$ cat src/rtl/cond_status_unit.sv
`default_nettype none
// ============================================================================
//  Module   : cond_status_unit
//  Brief    : NZCV status register, outstanding flag-setter tracking and
//             multi-lane ARM condition-code evaluation with a registered,
//             valid-qualified execute/skip result and perf counters.
//  Revision : 1.0  initial release
// ============================================================================
module cond_status_unit #(
    parameter int LANES  = 2,
    parameter int PEND_W = 2,
    parameter int CNT_W  = 16,
    parameter int BYPASS = 1
) (
    input  logic                 clk,
    input  logic                 rst,
    input  logic                 flush,
    input  logic                 flag_we,
    input  logic [3:0]           flag_in,
    input  logic                 flag_pend_set,
    input  logic                 cond_valid,
    input  logic [4*LANES-1:0]   cond,
    output logic                 cond_ready,
    output logic [LANES-1:0]     check,
    output logic                 check_valid,
    output logic [3:0]           flags,
    output logic                 pend_ovf,
    input  logic                 cnt_clr,
    output logic [CNT_W-1:0]     exec_cnt,
    output logic [CNT_W-1:0]     skip_cnt
);

    localparam logic [PEND_W-1:0] c_pend_max = {PEND_W{1'b1}};

    logic [3:0]        r_flags;
    logic [PEND_W-1:0] r_pend;
    logic              r_pend_ovf;
    logic [LANES-1:0]  r_check;
    logic              r_check_valid;
    logic [CNT_W-1:0]  r_exec_cnt;
    logic [CNT_W-1:0]  r_skip_cnt;

    logic [3:0]        w_flag_eff;
    logic [PEND_W-1:0] w_pend_eff;
    logic              w_pend_full;
    logic              w_pend_inc;
    logic              w_accept;
    logic [LANES-1:0]  w_res;
    logic [CNT_W-1:0]  w_pop;
    logic [CNT_W-1:0]  w_nonpop;

    // Evaluate one ARM condition code against an {N,Z,C,V} flag vector.
    function automatic logic f_eval(input logic [3:0] code, input logic [3:0] nzcv);
        logic n, z, c, v;
        {n, z, c, v} = nzcv;
        case (code)
            4'h0:    f_eval = z;
            4'h1:    f_eval = !z;
            4'h2:    f_eval = c;
            4'h3:    f_eval = !c;
            4'h4:    f_eval = n;
            4'h5:    f_eval = !n;
            4'h6:    f_eval = v;
            4'h7:    f_eval = !v;
            4'h8:    f_eval = c && !z;
            4'h9:    f_eval = !c || z;
            4'hA:    f_eval = (n == v);
            4'hB:    f_eval = (n != v);
            4'hC:    f_eval = !z && (n == v);
            4'hD:    f_eval = z || (n != v);
            4'hE:    f_eval = 1'b1;
            default: f_eval = 1'b0;
        endcase
    endfunction

    // A flag write in flight this cycle can be forwarded straight into evaluation.
    assign w_flag_eff = ((BYPASS != 0) && flag_we) ? flag_in : r_flags;

    // A committing write retires one outstanding setter; a write with nothing
    // outstanding is a single-cycle setter and leaves the count at zero.
    assign w_pend_eff  = (flag_we && (r_pend != '0)) ? (r_pend - PEND_W'(1)) : r_pend;
    assign w_pend_full = (w_pend_eff == c_pend_max);
    assign w_pend_inc  = flag_pend_set && !w_pend_full;

    // A same-cycle pend_set belongs to a younger instruction, so it is not
    // part of the readiness test.
    assign cond_ready = ((BYPASS != 0) ? (w_pend_eff == '0) : (r_pend == '0)) && !flush;
    assign w_accept   = cond_valid && cond_ready;

    generate
        for (genvar gi = 0; gi < LANES; gi++) begin : g_lane
            assign w_res[gi] = f_eval(cond[4*gi +: 4], w_flag_eff);
        end
    endgenerate

    // Number of lanes that evaluated true and false for this request.
    always_comb begin
        w_pop = '0;
        for (int i = 0; i < LANES; i++) begin
            w_pop = w_pop + CNT_W'(w_res[i]);
        end
        w_nonpop = CNT_W'(LANES) - w_pop;
    end

    // Architectural flags: committed writes land even while flushing.
    always_ff @(posedge clk or posedge rst) begin
        if (rst) begin
            r_flags <= 4'b0000;
        end else if (flag_we) begin
            r_flags <= flag_in;
        end
    end

    // Outstanding setter count; a flush discards every uncommitted setter.
    always_ff @(posedge clk or posedge rst) begin
        if (rst) begin
            r_pend <= '0;
        end else if (flush) begin
            r_pend <= '0;
        end else if (w_pend_inc) begin
            r_pend <= w_pend_eff + PEND_W'(1);
        end else begin
            r_pend <= w_pend_eff;
        end
    end

    // Sticky record of a setter that could not be tracked because the count was full.
    always_ff @(posedge clk or posedge rst) begin
        if (rst) begin
            r_pend_ovf <= 1'b0;
        end else if (flag_pend_set && w_pend_full && !flush) begin
            r_pend_ovf <= 1'b1;
        end
    end

    // Result register: check holds its last value, valid pulses per accept.
    always_ff @(posedge clk or posedge rst) begin
        if (rst) begin
            r_check       <= '0;
            r_check_valid <= 1'b0;
        end else begin
            r_check_valid <= w_accept;
            if (w_accept) begin
                r_check <= w_res;
            end
        end
    end

    // Performance counters, wrapping; clear wins over a same-cycle accept.
    always_ff @(posedge clk or posedge rst) begin
        if (rst) begin
            r_exec_cnt <= '0;
            r_skip_cnt <= '0;
        end else if (cnt_clr) begin
            r_exec_cnt <= '0;
            r_skip_cnt <= '0;
        end else if (w_accept) begin
            r_exec_cnt <= r_exec_cnt + w_pop;
            r_skip_cnt <= r_skip_cnt + w_nonpop;
        end
    end

    assign flags       = r_flags;
    assign pend_ovf    = r_pend_ovf;
    assign check       = r_check;
    assign check_valid = r_check_valid;
    assign exec_cnt    = r_exec_cnt;
    assign skip_cnt    = r_skip_cnt;

endmodule
`default_nettype wire

$ cat config.mk
export PLATFORM = ihp-sg13g2
export DESIGN_NAME = cond_status_unit
export DESIGN_NICKNAME = d
export VERILOG_FILES = /design/src/rtl/cond_status_unit.sv
export SDC_FILE = /design/constraint.sdc
export NUM_CORES = 1
export LEC_CHECK = 0
export BUFFER_PORTS_ARGS = -buffer_cell sg13g2_buf_2
export CAP_MARGIN = 20
export CELL_PAD_IN_SITES_DETAIL_PLACEMENT = 0
export CELL_PAD_IN_SITES_GLOBAL_PLACEMENT = 2
export CORE_ASPECT_RATIO = 1.25
export CORE_MARGIN = 18
export CORE_UTILIZATION = 35
export DETAILED_ROUTE_END_ITERATION = 10
export PLACE_DENSITY = 0.78
export REMOVE_ABC_BUFFERS = 1
export SLEW_MARGIN = 0
export SYNTH_ARGS = -nofsm -noshare
export SYNTH_HDL_FRONTEND = slang
export SYNTH_SLANG_ARGS = --single-unit
$ cat constraint.sdc
create_clock -name clk -period 2.1 [get_ports clk]
set_clock_uncertainty 0.2 [all_clocks]
set_input_delay 0.315 -clock clk [delete_from_list [all_inputs] [get_ports clk]]
set_output_delay 0.315 -clock clk [all_outputs]
set_load 0.05 [all_outputs]
==> Yosys cells after proc, flatten, opt, wreduce, memory -nomap -nowiden <==
Index checks and enable logic that the tools add are counted.
{ "word_totals": {"register_bits": 42, "latchBits": 0, "ram_bits": 0, "romBits": 0, "n_memories": 0} }
{ "op_classes": {"addsub": 6, "mul": 0, "div": 0, "n_lt_le_gt_ge": 0, "n_eq_ne": 31, "shifts": 0, "muxes": 10, "n_bitwise": 0, "reduce_logical": 21} }
{ "op_table": {"columns": ["operator", "n"], "rows": [
  ["$mux W16", 4],
  ["$eq A4 B4 Y1 const B", 14],
  ["$eq A4 B3 Y1 const B", 8],
  ["$pmux W1 S15", 2],
  ["$add A16 B16 Y16", 1],
  ["$add A16 B2 Y16", 1],
  ["$eq A4 B2 Y1 const B", 4],
  ["$eq A4 B1 Y1 const B", 2],
  ["$logic_and A1 B1 Y1", 8],
  ["$logic_not A4 Y1", 2],
  ["$logic_not A1 Y1", 6],
  ["$mux W2", 3],
  ["$mux W4", 1],
  ["$reduce_bool A2 Y1", 2],
  ["$sub A2 B2 Y3 const A", 1],
  ["$add A1 B1 Y2", 1],
  ["$add A2 B1 Y2 const B", 1],
  ["$eq A2 B2 Y1 const B", 1],
  ["$logic_not A2 Y1", 1],
  ["$logic_or A1 B1 Y1", 2],
  ["$sub A2 B1 Y2 const B", 1],
  ["$eq A1 B1 Y1", 1],
  ["$ne A1 B1 Y1", 1]
]} }

==> Depth between registers and ports, before layout <==
Gate-level depths: netlist (run 1).
{ "logic_depth": {"word_depth": 9, "ltp_mapped": 12, "depth_no_buf": 8} }

==> Least setup slack after synthesis (run 1) <==
No wires, ideal clock.
{ "synth_timing": {"path_type": "input to register", "from": "input port flag_we", "to": "register r_skip_cnt[10], in the netlist skip_cnt[10]", "t_arrival_ps": 1778, "slack_ps": 0, "cell_stages": 12, "n_path_buf": 4, "cell_sequence": "buf_16 -> buf_16 -> inv_1 -> a21oi_1 -> nand2_2 -> inv_1 -> and3_1 -> a22oi_1 -> buf_2 -> buf_8 -> nor2b_1 -> mux2_1"} }
{ "synth_between": {"word_cells_on_any_way": 24, "classes_between": "add/sub (3); eq/ne (2); mux (6); reduce/logical (13)"} }
{ "synth_rtl": {"columns": ["element", "line", "text"], "rows": [
  ["from (decl)", "18", "input logic flag_we,"],
  ["$logic_and A1 B1 Y1", "81", "assign w_pend_eff = (flag_we && (r_pend != '0)) ? (r_pend - PEND_W'(1)) : r_pend;"],
  ["$mux W2", "81", null],
  ["$logic_not A2 Y1", "87", "assign cond_ready = ((BYPASS != 0) ? (w_pend_eff == '0) : (r_pend == '0)) && !flush;"],
  ["$logic_and A1 B1 Y1", "87", null],
  ["named net cond_ready", "23", "output logic cond_ready,"],
  ["$logic_and A1 B1 Y1", "88", "assign w_accept = cond_valid && cond_ready;"],
  ["$reduce_bool A2 Y1 (no line)", null, null],
  ["to (signal assigned)", "159", "r_skip_cnt <= r_skip_cnt + w_nonpop;"],
  ["to (decl)", "41", "logic [CNT_W-1:0] r_skip_cnt;"]
]} }
The timed path passes the listed nets, and every way through them passes these cells. The select of a mux whose other input is x is not followed.
A chain may end at the register's enable or synchronous reset.

==> Worst setup path in the final report (run 1) <==
{ "layout_timing": {"from": "input port flag_we", "to": "register r_exec_cnt[10], in the netlist exec_cnt[10]"} }
{ "layout_between": {"elab_chain_len": 8, "word_cells_on_any_way": 23, "classes_between": "add/sub (2); eq/ne (2); mux (6); reduce/logical (13)"} }
{ "layout_lines": {"columns": ["element", "line", "text"], "rows": [
  ["$mux W4", null, null],
  ["$ne A1 B1 Y1 (tied with other cells)", "68, 70", null],
  ["$logic_or A1 B1 Y1 (tied with other cells)", "70", "4'hD: f_eval = z || (n != v);"],
  ["$pmux W1 S15", "56", "case (code)"],
  ["$add A1 B1 Y2", "100", "w_pop = w_pop + CNT_W'(w_res[i]);"],
  ["$add A16 B2 Y16", "158", "r_exec_cnt <= r_exec_cnt + w_pop;"],
  ["$mux W16", "157", "end else if (w_accept) begin"],
  ["$mux W16", "154", "end else if (cnt_clr) begin"],
  ["to (signal assigned)", "158", null],
  ["to (decl)", "40", "logic [CNT_W-1:0] r_exec_cnt;"]
]} }
Several ways; a longest one is shown, not always the timed one. The select of a mux whose other input is x is not followed.

==> results of run 1 <==
## synth_stat cells, drive strengths merged
| cell | count |
|---|---|
| dfrbpq | 42 |
| a21oi | 27 |
| inv | 22 |
| nor2 | 20 |
| o21ai | 19 |
| nor2b | 16 |
| mux2 | 15 |
| nand3 | 15 |
| buf | 14 |
| or3 | 12 |
| nand2 | 11 |
| a21o | 10 |
| nand4 | 8 |
| nor3 | 7 |
| a22oi | 6 |
| and2 | 6 |
| and3 | 5 |
| mux4 | 5 |
| nand2b | 5 |
| xnor2 | 5 |
| and4 | 4 |
| nor4 | 2 |
| or4 | 2 |
| xor2 | 2 |
| a221oi | 1 |
| nand3b | 1 |
| or2 | 1 |
## layout make-up
cell class,instances,share of cell area
clock buffers,9,0.02330
clock inverters,6,0.005825
inverters,22,0.02136
multi-input cells,205,0.4094
flip-flops and latches,42,0.3676
repair buffers,104,0.1725
## stage by stage
step	cells	area [sq um]	util
finish	388	5607	0.4227
global route	388	5607	0.4227
CTS	384	5565	0.4196
detailed placement	369	5401	0.4073
global placement	369	5401	0.4073
floorplan	269	4473	-
## worst max-delay path, cell delays in order
cell            delay (ns)
sg13g2_buf_2          0.12
sg13g2_buf_2          0.15
sg13g2_mux4_1         0.24
sg13g2_a22oi_1        0.10
sg13g2_nor2_1         0.05
sg13g2_a21oi_1        0.11
sg13g2_a22oi_1        0.13
sg13g2_o21ai_1        0.20
sg13g2_buf_4          0.18
sg13g2_nand4_1        0.13
sg13g2_mux2_1         0.16
## layout by cell type, fill, tap and decap left out
master | Yosys | layout
sg13g2_a221oi_1 | 1 | 1
sg13g2_and3_1 | 5 | 5
sg13g2_o21ai_1 | 19 | 19
sg13g2_nand3b_1 | 1 | 1
sg13g2_and4_1 | 4 | 4
sg13g2_xnor2_1 | 5 | 5
sg13g2_nand3_1 | 15 | 15
sg13g2_nand2b_1 | 5 | 5
sg13g2_buf_8 | 2 | 5
sg13g2_mux2_1 | 15 | 15
sg13g2_nor2_1 | 20 | 20
sg13g2_or2_1 | 1 | 1
sg13g2_buf_1 | 5 | 34
sg13g2_a21o_1 | 10 | 10
sg13g2_nor2b_1 | 16 | 16
sg13g2_nor3_1 | 7 | 7
sg13g2_nand4_1 | 8 | 8
sg13g2_a21oi_1 | 27 | 27
sg13g2_nor4_1 | 2 | 2
sg13g2_and2_1 | 6 | 6
sg13g2_or4_1 | 2 | 2
sg13g2_nand2_1 | 10 | 10
sg13g2_dfrbpq_1 | 42 | 40
sg13g2_buf_4 | 1 | 10
sg13g2_xor2_1 | 2 | 2
sg13g2_or3_1 | 12 | 12
sg13g2_mux4_1 | 5 | 5
sg13g2_dfrbpq_2 | 0 | 2
sg13g2_dlygate4sd3_1 | 0 | 1
sg13g2_nand2_2 | 1 | 1
sg13g2_a22oi_1 | 6 | 6
sg13g2_buf_2 | 4 | 63
sg13g2_inv_1 | 22 | 28
## worst paths after layout
check                                           endpoint  slack (ns)                  from  depth (start not counted)
worst max-delay path            exec_cnt[10]$_DFFE_PP0P_        0.13               flag_we                         11
worst min-delay path                pend_ovf$_DFFE_PP0P_        0.09  pend_ovf$_DFFE_PP0P_                          2
worst max register to register  exec_cnt[10]$_DFFE_PP0P_        0.15    flags[3]$_DFF_PP0_                          9
worst min register to register      pend_ovf$_DFFE_PP0P_        0.09  pend_ovf$_DFFE_PP0P_                          2
max in group asynchronous       skip_cnt[13]$_DFFE_PP0P_        1.06                   rst                          4
min in group asynchronous        exec_cnt[9]$_DFFE_PP0P_        0.18                   rst                          2
## cells by family after synthesis
group / synth area share
compound gates: 0.1328
xor+xnor: 0.02163
buf+inv: 0.07339
flops: 0.4380
mux: 0.09850
simple gates: 0.2356
## sequential cells by signal, indices dropped and copies added (netlist names)
name	flops
pend_ovf	1
r_pend	2
skip_cnt	16
flags	4
check	2
exec_cnt	16
check_valid	1
## power groups by stage
stage	logic, mW	clock network [mW]	registers (mW)
after floorplan	0.100	0	1.18
after global placement	0.252	0	1.14
after detailed placement	0.255	0	1.14
after CTS	0.256	0.367	1.13
after global routing	0.281	0.400	1.13
final	0.258	0.355	1.13
## metal layers
metal	share of wire	vias up	GRT usage
Metal1	-	1245	-
Metal2	0.55	1009	0.1571
Metal3	0.44	31	0.08697
Metal4	0.012	0	0
Metal5	0	-	0
## repair_timing
action	in CTS	in global routing
setup buffers	0	3
hold buffers	0	1
hold endpoints to repair	0	2
endpoints found under the setup margin	0	11
gates resized for setup	0	2
==> flow_summary.rst, run 1 <==
.. list-table::
   :header-rows: 1

   * - Metric
     - Value
   * - Run status
     - completed
   * - Power per unit of standard cell area
     - around 310 nW/um^2
   * - Synthesized netlist cell count
     - 283
   * - Number of DRC violations after detailed-routing iteration 0
     - roughly 140
   * - Syn_area_per_cell
     - 16.60 sq um
   * - Average via count per standard cell
     - approximately 5.9
   * - Required @ worst endpoint
     - 2.02 ns
   * - Horizontal die dimension
     - 139.6 microns
   * - Overall die height
     - 165.5 microns
   * - HPWL after DPL
     - around 7400 microns
   * - Count of buffers inserted at the top-level ports
     - slightly below 60
   * - Number of inserted diodes
     - 0
   * - Via count of the first global-routing pass
     - 2353
   * - Max-fanout violation count
     - 0
   * - Post-detailed-route count of antenna-violating nets
     - 0
   * - Area of the multi-input gates
     - between 2000 and 2500 sq um
   * - Clock Latency Late Sink
     - 0.23 ns
   * - Cell row count
     - 34
   * - Routed wire length on Metal3
     - between 4000 and 5000 microns
   * - Wire length of the first global-routing pass
     - 14930 microns
   * - Maximum number of pins on one net before global-route repair
     - 9
   * - All-layer global routing usage
     - 0.05854
   * - H-Tree Depth
     - 3
   * - Placeable core region
     - 13260 sq um
   * - Maxcap violations
     - 0
   * - Area overhead of the layout relative to synthesis
     - 19.35%
   * - Routed length per instance
     - 23.95 microns
   * - Critical path start-end classification
     - input port to flop
   * - Final Max Tran Viols
     - 0
   * - Final worst path period share
     - 0.9374
   * - FF/Latch Area
     - around 2100 sq um
   * - Clock period minus worst slack
     - 1.969 ns
   * - Maximum buffer depth of the clock tree
     - 2
   * - Initial antenna violation count
     - 0
   * - Critical-path maximum fanout
     - 8
   * - Hold WS
     - a little under 0.09 ns
   * - TritonCTS Buffers
     - 9
   * - Element type at the critical path end
     - flop
   * - Metal4 wire length
     - 114 microns
   * - Slew at the pin closest to its max-slew limit
     - 0.2298 ns
   * - Count of unique library cells instantiated by Yosys
     - 32
   * - Normalized max-slew margin
     - 0.9084
   * - Die ar.
     - roughly 23000 sq um
   * - Switch Pwr
     - 0.3558 mW
   * - Placement-stage worst setup slack
     - -0.1419 ns
   * - Worst VDD drop
     - 2.540 mV
   * - Grt ovf
     - 0
   * - Unrepaired setup endpoints after global routing
     - no
   * - Clock tree from TritonCTS
     - done
   * - Sw frac
     - 0.2043
   * - Total wire length
     - 9291 microns
   * - Residual DRC
     - 0
   * - Share of power burned in combinational logic
     - 0.148
   * - Synth top area share
     - 0.4380
   * - Sequential-to-total area share from yosys stat
     - 0.4380
   * - Internal power
     - 1.385 mW
   * - Post-synth design cell area
     - 4697 sq um
   * - DR vias
     - 2285
   * - Leading cell types by total area after synthesis
     - sg13g2_dfrbpq_1 (44%), sg13g2_mux2_1 (5.8%), sg13g2_a21oi_1 (5.2%), sg13g2_mux4_1 (4.1%), sg13g2_o21ai_1 (3.7%)
   * - Setup crit start kind
     - input port
   * - # fillers
     - 837
   * - Leak
     - 500.9 nW
   * - Synthesis Warnings
     - 1
   * - Routed length on Metal2
     - 5123 microns
   * - Clock sink total
     - 42
   * - Total power
     - 1.741 mW
   * - Root cell of the clock tree
     - sg13g2_buf_4
   * - Smallest setup slack after layout
     - 0.1314 ns
   * - Share of total power in sequential cells
     - 0.648
   * - I/O Pins
     - 60
   * - Number of hold-slack violations in the final timing report
     - 0
   * - Tap cell instance count
     - 0
   * - Clock-pin slew on the worst setup and hold paths
     - about 0.050 ns
   * - Fraction of final layout cells sized beyond drive strength 1
     - 0.2088
   * - Pre-antenna DRT Iters
     - 4
   * - Accumulated negative setup slack
     - 0 ns
   * - Layout net count
     - 403
   * - Worst hold path class
     - flop to flop
   * - Fraction of power consumed by the clock network
     - 0.204
   * - Post-synth top area cell
     - sg13g2_dfrbpq_1
   * - Final setup viols
     - 0
   * - Synthesized flop and latch total
     - 42
   * - Critical path data arrival time
     - 1.89 ns
   * - Starting density of the core
     - 0.3542
   * - Placer Congestion
     - 0.5177
   * - Max Fclk
     - 0.5080 GHz
(Power assumes the default switching activity.)
==> run 2: changes to the inputs <==
--- a/config.mk
+++ b/config.mk
@@ -9,7 +9,7 @@
 export CAP_MARGIN = 20
 export CELL_PAD_IN_SITES_DETAIL_PLACEMENT = 0
 export CELL_PAD_IN_SITES_GLOBAL_PLACEMENT = 2
-export CORE_ASPECT_RATIO = 1.25
+export CORE_ASPECT_RATIO = 0.5
 export CORE_MARGIN = 18
 export CORE_UTILIZATION = 35
 export DETAILED_ROUTE_END_ITERATION = 10
==> flow_summary.rst, run 2 (synthesis results as in run 1) <==
.. list-table::
   :header-rows: 1

   * - Metric
     - Value
   * - Run status
     - completed
   * - Final setup viols
     - 0 (unchanged)
   * - H-Tree Depth
     - 3 (unchanged)
   * - Normalized max-slew margin
     - 0.9044 (-0.003978)
   * - Setup crit start kind
     - input port
   * - Horizontal die dimension
     - 199.8 microns (+43%)
   * - Clock tree from TritonCTS
     - done
   * - All-layer global routing usage
     - 0.05500 (-0.003540)
   * - Starting density of the core
     - 0.3626 (+0.008433)
   * - Placer Congestion
     - 0.5215 (+0.73%)
   * - Maximum buffer depth of the clock tree
     - 2 (unchanged)
   * - Endpoint of the worst-slack reg-to-reg timing path
     - exec_cnt[14]$_DFFE_PP0P_
   * - Final Max Tran Viols
     - 0 (unchanged)
   * - FF/Latch Area
     - 2061 sq um (unchanged)
   * - Post-detailed-route count of antenna-violating nets
     - 0 (unchanged)
   * - Layout net count
     - 392 (-2.7%)
   * - Most common cell after layout, fill and taps aside
     - sg13g2_buf_2
   * - Maximum number of pins on one net before global-route repair
     - 9 (unchanged)
   * - Critical path start-end classification
     - input port to flop
   * - Pre-antenna DRT Iters
     - 4 (unchanged)
   * - Post-route cell area
     - 5594 sq um (-0.23%)
   * - Routed length on Metal2
     - 5176 microns (+1.0%)
   * - Number of hold-slack violations in the final timing report
     - 0 (unchanged)
   * - Metal4 wire length
     - 54 microns (-53%)
   * - Slew at the pin closest to its max-slew limit
     - 0.2398 ns (+0.009975 ns)
   * - Initial antenna violation count
     - 0 (unchanged)
   * - Smallest setup slack after layout
     - 0.1293 ns (-0.002103 ns)
   * - HPWL after DPL
     - 7468 microns (+0.93%)
   * - Placement-stage worst setup slack
     - -0.03841 ns (+0.1035 ns)
   * - Leak
     - 484.2 nW (-3.3%)
   * - Unrepaired setup endpoints after global routing
     - no
   * - Total power
     - 1.917 mW (+10%)
   * - TritonCTS Buffers
     - 9 (unchanged)
   * - Clock-pin slew on the worst setup and hold paths
     - 0.03 ns (-0.02 ns)
   * - Cell row count
     - 21 (-38%)
   * - Clock sink total
     - 42 (unchanged)
   * - Routed wire length on Metal3
     - 4092 microns (+0.96%)
   * - Max Fclk
     - 0.5074 GHz (-0.11%)
   * - Residual DRC
     - 0 (unchanged)
   * - Area of the multi-input gates
     - 2295 sq um (unchanged)
   * - Max-fanout violation count
     - 0 (unchanged)
   * - Register-to-register setup slack
     - 0.16 ns (about the same)
   * - Critical path data arrival time
     - 1.82 ns (-0.07 ns)
   * - Root cell of the clock tree
     - sg13g2_buf_8
   * - Element type at the critical path end
     - flop
   * - Non-filler instance count after layout
     - 377 (-2.8%)
   * - Tap cell instance count
     - 0 (unchanged)
   * - RR Startpoint
     - flags[3]$_DFF_PP0_
   * - Area after detailed placement
     - 5331 sq um (-1.3%)
   * - Origin of the worst setup path
     - flag_we
   * - Final worst path period share
     - 0.9384 (+0.001001)
   * - Wire length of the first global-routing pass
     - 14910 microns (about the same)
   * - DR vias
     - 2230 (-2.4%)
   * - Routed length per instance
     - 24.73 microns (+3.3%)
   * - Number of DRC violations after detailed-routing iteration 0
     - 113 (-16%)
   * - # fillers
     - 805 (-3.8%)
   * - Required @ worst endpoint
     - 1.95 ns (-0.07 ns)
   * - Grt ovf
     - 0 (unchanged)
   * - Worst hold path class
     - flop to flop
   * - Fraction of final layout cells sized beyond drive strength 1
     - 0.2149 (+0.006091)
   * - Overall die height
     - 117.9 microns (-29%)
   * - Area overhead of the layout relative to synthesis
     - 19.08%
   * - Logic depth of the worst register-to-register path
     - 11 (+2)
   * - Core occupancy in the finished layout
     - 0.4318 (+0.009084)
   * - Total instance count after detailed placement
     - 360 (-2.4%)
   * - Maxcap violations
     - 0 (unchanged)
   * - Destination of the critical timing path
     - exec_cnt[14]$_DFFE_PP0P_
   * - Power per unit of standard cell area
     - 342.7 nW/um^2 (+10%)
   * - Die ar.
     - 23560 sq um (+2.0%)
   * - Total wire length
     - 9323 microns (+0.34%)
   * - Clock Latency Late Sink
     - 0.18 ns (-0.05 ns)
   * - Number of inserted diodes
     - 0 (unchanged)
   * - Leading cell types in the layout, fill and taps excluded
     - sg13g2_buf_2 (64), sg13g2_dfrbpq_1 (40), sg13g2_inv_1 (28)
   * - Critical-path maximum fanout
     - 8 (unchanged)
   * - Number of hold-repair buffers added at the cts stage
     - 0 (unchanged)
   * - I/O Pins
     - 60 (unchanged)
   * - Worst VDD drop
     - 3.358 mV (+32%)
   * - Via count of the first global-routing pass
     - 2341 (-0.51%)
   * - Clock period minus worst slack
     - 1.971 ns (+0.002103 ns)
   * - Count of buffers inserted at the top-level ports
     - 59 (unchanged)
   * - Average via count per standard cell
     - 5.915 (+0.44%)
   * - Placeable core region
     - 12950 sq um (-2.3%)
run 2: cell count changes in the layout (fill, tap and decap cells not counted):
cell and change:
sg13g2_dlygate4sd3_1 -1, sg13g2_buf_4 -10, sg13g2_buf_1 -10, sg13g2_buf_2 +1, sg13g2_buf_8 +9
run 2: worst min-delay path by stage:
stage | start | endpoint | cells past startpoint
6_report | pend_ovf$_DFFE_PP0P_ | pend_ovf$_DFFE_PP0P_ | 2
5_1_grt | flush | r_pend[1]$_DFF_PP0_ | 2
4_1_cts | flush | r_pend[1]$_DFF_PP0_ | 2
3_5_place_dp | pend_ovf$_DFFE_PP0P_ | pend_ovf$_DFFE_PP0P_ | 2
3_3_place_gp | pend_ovf$_DFFE_PP0P_ | pend_ovf$_DFFE_PP0P_ | 2
2_1_floorplan | r_pend[1]$_DFF_PP0_ | pend_ovf$_DFFE_PP0P_ | 2
run 2: layer usage:
| layer | share of wire | global-route usage |
|---|---|---|
| Metal2 | 0.56 | 0.1380 |
| Metal3 | 0.44 | 0.08756 |
| Metal4 | 0.0058 | 0 |
| Metal5 | 0 | 0 |
run 2: repair_timing:
action                                  in CTS  in global routing
resized for setup                            0                  2
setup buffers                                0                  2
endpoints found under the setup margin       0                  8
run 2: area by class of cell:
| class | count | share of cell area |
|---|---|---|
| clock inverters | 6 | 0.005838 |
| multi-input cells | 205 | 0.4103 |
| inverters | 22 | 0.02141 |
| flip-flops and latches | 42 | 0.3685 |
| repair buffers | 93 | 0.1560 |
| clock buffers | 9 | 0.03795 |
run 2: critical path: stages:
cell and delay (ns):
sg13g2_buf_2 0.07, sg13g2_buf_8 0.09, sg13g2_nor2b_1 0.12, sg13g2_a22oi_1 0.10
sg13g2_a221oi_1 0.20, sg13g2_or3_1 0.15, sg13g2_nand4_1 0.15, sg13g2_buf_1 0.11
sg13g2_o21ai_1 0.05, sg13g2_buf_2 0.14, sg13g2_buf_1 0.14, sg13g2_nand3_1 0.10
sg13g2_a21oi_1 0.08
run 2: where the power goes:
group / switching (mW) / internal (mW)
combinational: 0.144 / 0.0944
clock: 0.223 / 0.323
sequential: 0.0183 / 1.11
total: 0.386 / 1.53
run 2: stage by stage:
stage          hold WS, ns  TNS [ns]
6_report           0.07976         0
3_5_place_dp       0.07479   -0.1728
3_3_place_gp       0.07056         0
5_1_grt            0.06983         0
2_1_floorplan       0.1250    -5.215
4_1_cts            0.07160         0
==> run 3: changes to the inputs <==
--- a/config.mk
+++ b/config.mk
@@ -13,6 +13,7 @@
 export CORE_MARGIN = 18
 export CORE_UTILIZATION = 35
 export DETAILED_ROUTE_END_ITERATION = 10
+export GPL_TIMING_DRIVEN = 0
 export PLACE_DENSITY = 0.78
 export REMOVE_ABC_BUFFERS = 1
 export SLEW_MARGIN = 0
==> flow_summary.rst, run 3 (synthesis results as in run 1) <==
.. list-table::
   :header-rows: 1

   * - Metric
     - Value
   * - Number of hold-slack violations in the final timing report
     - 0 (unchanged)
   * - Grt ovf
     - 0 (unchanged)
   * - Maximum buffer depth of the clock tree
     - 2 (unchanged)
   * - CP Cell Sequence
     - buf_8 > buf_8 > buf_16 > nor2_1 > a22oi_1 > buf_1 > a22oi_1 > a21o_1 > nand4_1 > buf_2 > buf_1 > a22oi_1 > buf_2 > buf_8 > buf_8 > nor2b_2 > mux2_1
   * - Placeable core region
     - 12950 sq um (unchanged)
   * - Clock Latency Late Sink
     - 0.18 ns (about the same)
   * - Leak
     - 481.3 nW (-0.59%)
   * - Non-filler instance count after layout
     - 387 (+2.7%)
   * - TritonCTS Buffers
     - 9 (unchanged)
   * - Pre-antenna DRT Iters
     - 4 (unchanged)
   * - Fraction of final layout cells sized beyond drive strength 1
     - 0.2300 (+0.01512)
   * - Overall die height
     - 117.9 microns (unchanged)
   * - Routed length per instance
     - 26.32 microns (+6.4%)
   * - Via count of the first global-routing pass
     - 2376 (+1.5%)
   * - Number of DRC violations after detailed-routing iteration 0
     - 93 (-18%)
   * - I/O Pins
     - 60 (unchanged)
   * - Worst VDD drop
     - 3.009 mV (-10%)
   * - Setup crit start kind
     - input port
   * - Critical-path maximum fanout
     - 8 (unchanged)
   * - Hold WS
     - 0.07419 ns (-0.005567 ns)
   * - Count of buffers inserted at the top-level ports
     - 59 (unchanged)
   * - Share of total power in sequential cells
     - 0.579 (-0.011)
   * - Tap cell instance count
     - 0 (unchanged)
   * - Layout net count
     - 402 (+2.6%)
   * - Most common cell after layout, fill and taps aside
     - sg13g2_buf_2
   * - Maxcap violations
     - 0 (unchanged)
   * - Final Max Tran Viols
     - 0 (unchanged)
   * - Accumulated negative setup slack
     - 0 ns (unchanged)
   * - Normalized max-slew margin
     - 0.8944 (-0.009993)
   * - Maximum number of pins on one net before global-route repair
     - 9 (unchanged)
   * - Internal power
     - 1.547 mW (+1.1%)
   * - All-layer global routing usage
     - 0.05838 (+0.003378)
   * - Clock-pin slew on the worst setup and hold paths
     - 0.03 ns (about the same)
   * - Run status
     - completed
   * - Number of hold-repair buffers added at the cts stage
     - 0 (unchanged)
   * - Delay of the slowest critical-path stage
     - 0.15 ns (-0.05 ns)
   * - Leading cell types in the layout, fill and taps excluded
     - sg13g2_buf_2 (64), sg13g2_dfrbpq_1 (40), sg13g2_buf_1 (30)
   * - Initial antenna violation count
     - 0 (unchanged)
   * - Root cell of the clock tree
     - sg13g2_buf_8
   * - Max Fclk
     - 0.4940 GHz (-2.7%)
   * - Sw frac
     - 0.2076 (+0.006368)
   * - Fraction of power consumed by the clock network
     - 0.284 (about the same)
   * - Crit path top cell by count
     - sg13g2_buf_8
   * - Clock period minus worst slack
     - 2.024 ns (+0.05374 ns)
   * - Library cell contributing the largest single delay on the critical path
     - sg13g2_a21o_1
   * - Wire length of the first global-routing pass
     - 15700 microns (+5.3%)
   * - Critical path data arrival time
     - 1.88 ns (+0.06 ns)
   * - Power per unit of standard cell area
     - 340.0 nW/um^2 (-0.80%)
   * - Register-to-register setup slack
     - 0.14 ns (-0.02 ns)
   * - DR vias
     - 2361 (+5.9%)
   * - Share of power burned in combinational logic
     - 0.137 (+0.012)
   * - HPWL after DPL
     - 7619 microns (+2.0%)
   * - Number of inserted diodes
     - 0 (unchanged)
   * - Clock sink total
     - 42 (unchanged)
   * - Placer Congestion
     - 0.5341 (+2.4%)
   * - Critical path start-end classification
     - input port to flop
   * - Post-detailed-route count of antenna-violating nets
     - 0 (unchanged)
   * - Total wire length
     - 10190 microns (+9.3%)
   * - Cell row count
     - 21 (unchanged)
   * - Element type at the critical path end
     - flop
   * - Total instance count after detailed placement
     - 356 (-1.1%)
   * - Die ar.
     - 23560 sq um (unchanged)
   * - Switch Pwr
     - 0.4056 mW (+5.1%)
   * - Worst hold path class
     - input port to flop
   * - Final worst path period share
     - 0.9640 (+0.02559)
   * - Average via count per standard cell
     - 6.101 (+3.1%)
   * - H-Tree Depth
     - 3 (unchanged)
   * - Residual DRC
     - 0 (unchanged)
   * - Starting density of the core
     - 0.3626 (unchanged)
   * - Post-route cell area
     - 5746 sq um (+2.7%)
   * - Horizontal die dimension
     - 199.8 microns (unchanged)
   * - Final setup viols
     - 0 (unchanged)
   * - Clock tree from TritonCTS
     - done
   * - Max-fanout violation count
     - 0 (unchanged)
   * - Area overhead of the layout relative to synthesis
     - 22.33%
   * - # fillers
     - 795 (-1.2%)
   * - Area after detailed placement
     - 5211 sq um (-2.2%)
   * - Slew at the pin closest to its max-slew limit
     - 0.2648 ns (+0.02505 ns)
   * - Required @ worst endpoint
     - 1.96 ns (about the same)
-- run 3: cell types whose count changed in the layout (fill, tap and decap cells not counted), sizes merged --
cell | before | now
buf | 102 | 112
-- run 3: worst paths after layout --
| kind | start | to | cells after the start |
|---|---|---|---|
| max | flag_we | skip_cnt[7]$_DFFE_PP0P_ | 17 |
| max in group asynchronous | rst | exec_cnt[12]$_DFFE_PP0P_ | 5 |
| min in group asynchronous | rst | exec_cnt[8]$_DFFE_PP0P_ | 3 |
| min reg2reg | pend_ovf$_DFFE_PP0P_ | pend_ovf$_DFFE_PP0P_ | 2 |
| max reg2reg | flags[3]$_DFF_PP0_ | skip_cnt[7]$_DFFE_PP0P_ | 13 |
| min | flush | r_pend[1]$_DFF_PP0_ | 2 |
-- run 3: final cells by class --
type                       instances  area (sq um)  share of cell area
clock buffer                       9         212.3             0.03694
clock inverter                     6         32.66            0.005684
timing repair buffer             103          1005              0.1749
multi-input combinational        205          2315              0.4029
inverter                          22         119.8             0.02084
sequential                        42          2061              0.3587
-- run 3: repair_timing --
item | in CTS | in global routing
setup buffers | 9 | 9
setup endpoints to repair | 31 | 30
gates resized for setup | 15 | 15
pin swaps | 6 | 12
-- run 3: power by group through the flow --
stage / Sequential (mW) / Combinational (mW) / Clock, mW
2_1_floorplan: 1.18 / 0.100 / 0
3_3_place_gp: 1.14 / 0.212 / 0
3_5_place_dp: 1.14 / 0.233 / 0
4_1_cts: 1.13 / 0.251 / 0.566
5_1_grt: 1.13 / 0.288 / 0.602
6_report: 1.13 / 0.269 / 0.554
-- run 3: routing by layer --
layer / vias to the layer above / global-route usage / wire length [microns]
Metal2: 1079 / 0.1454 / 5753
Metal4: 0 / 0 / 80
Metal1: 1250 / - / -
Metal3: 32 / 0.09377 / 4354
Metal5: - / 0 / 0
-- run 3: worst max-delay path: cells and delay by family --
kind	cells	cell delay, ns
multiplexers	1	0.12
buffers and inverters	9	0.77
AO/OA/AOI/OAI	4	0.44
AND/OR/NAND/NOR	3	0.23
-- run 3: through the flow --
step	utilization	setup WS (ns)	total power, mW
after detailed placement	0.4022	-0.7287	1.372
final	0.4436	0.07560	1.953
after floorplan	-	-0.2869	1.278
after CTS	0.4307	0.004734	1.946
after global placement	0.3866	-0.7572	1.351
after global routing	0.4436	-0.004663	2.022
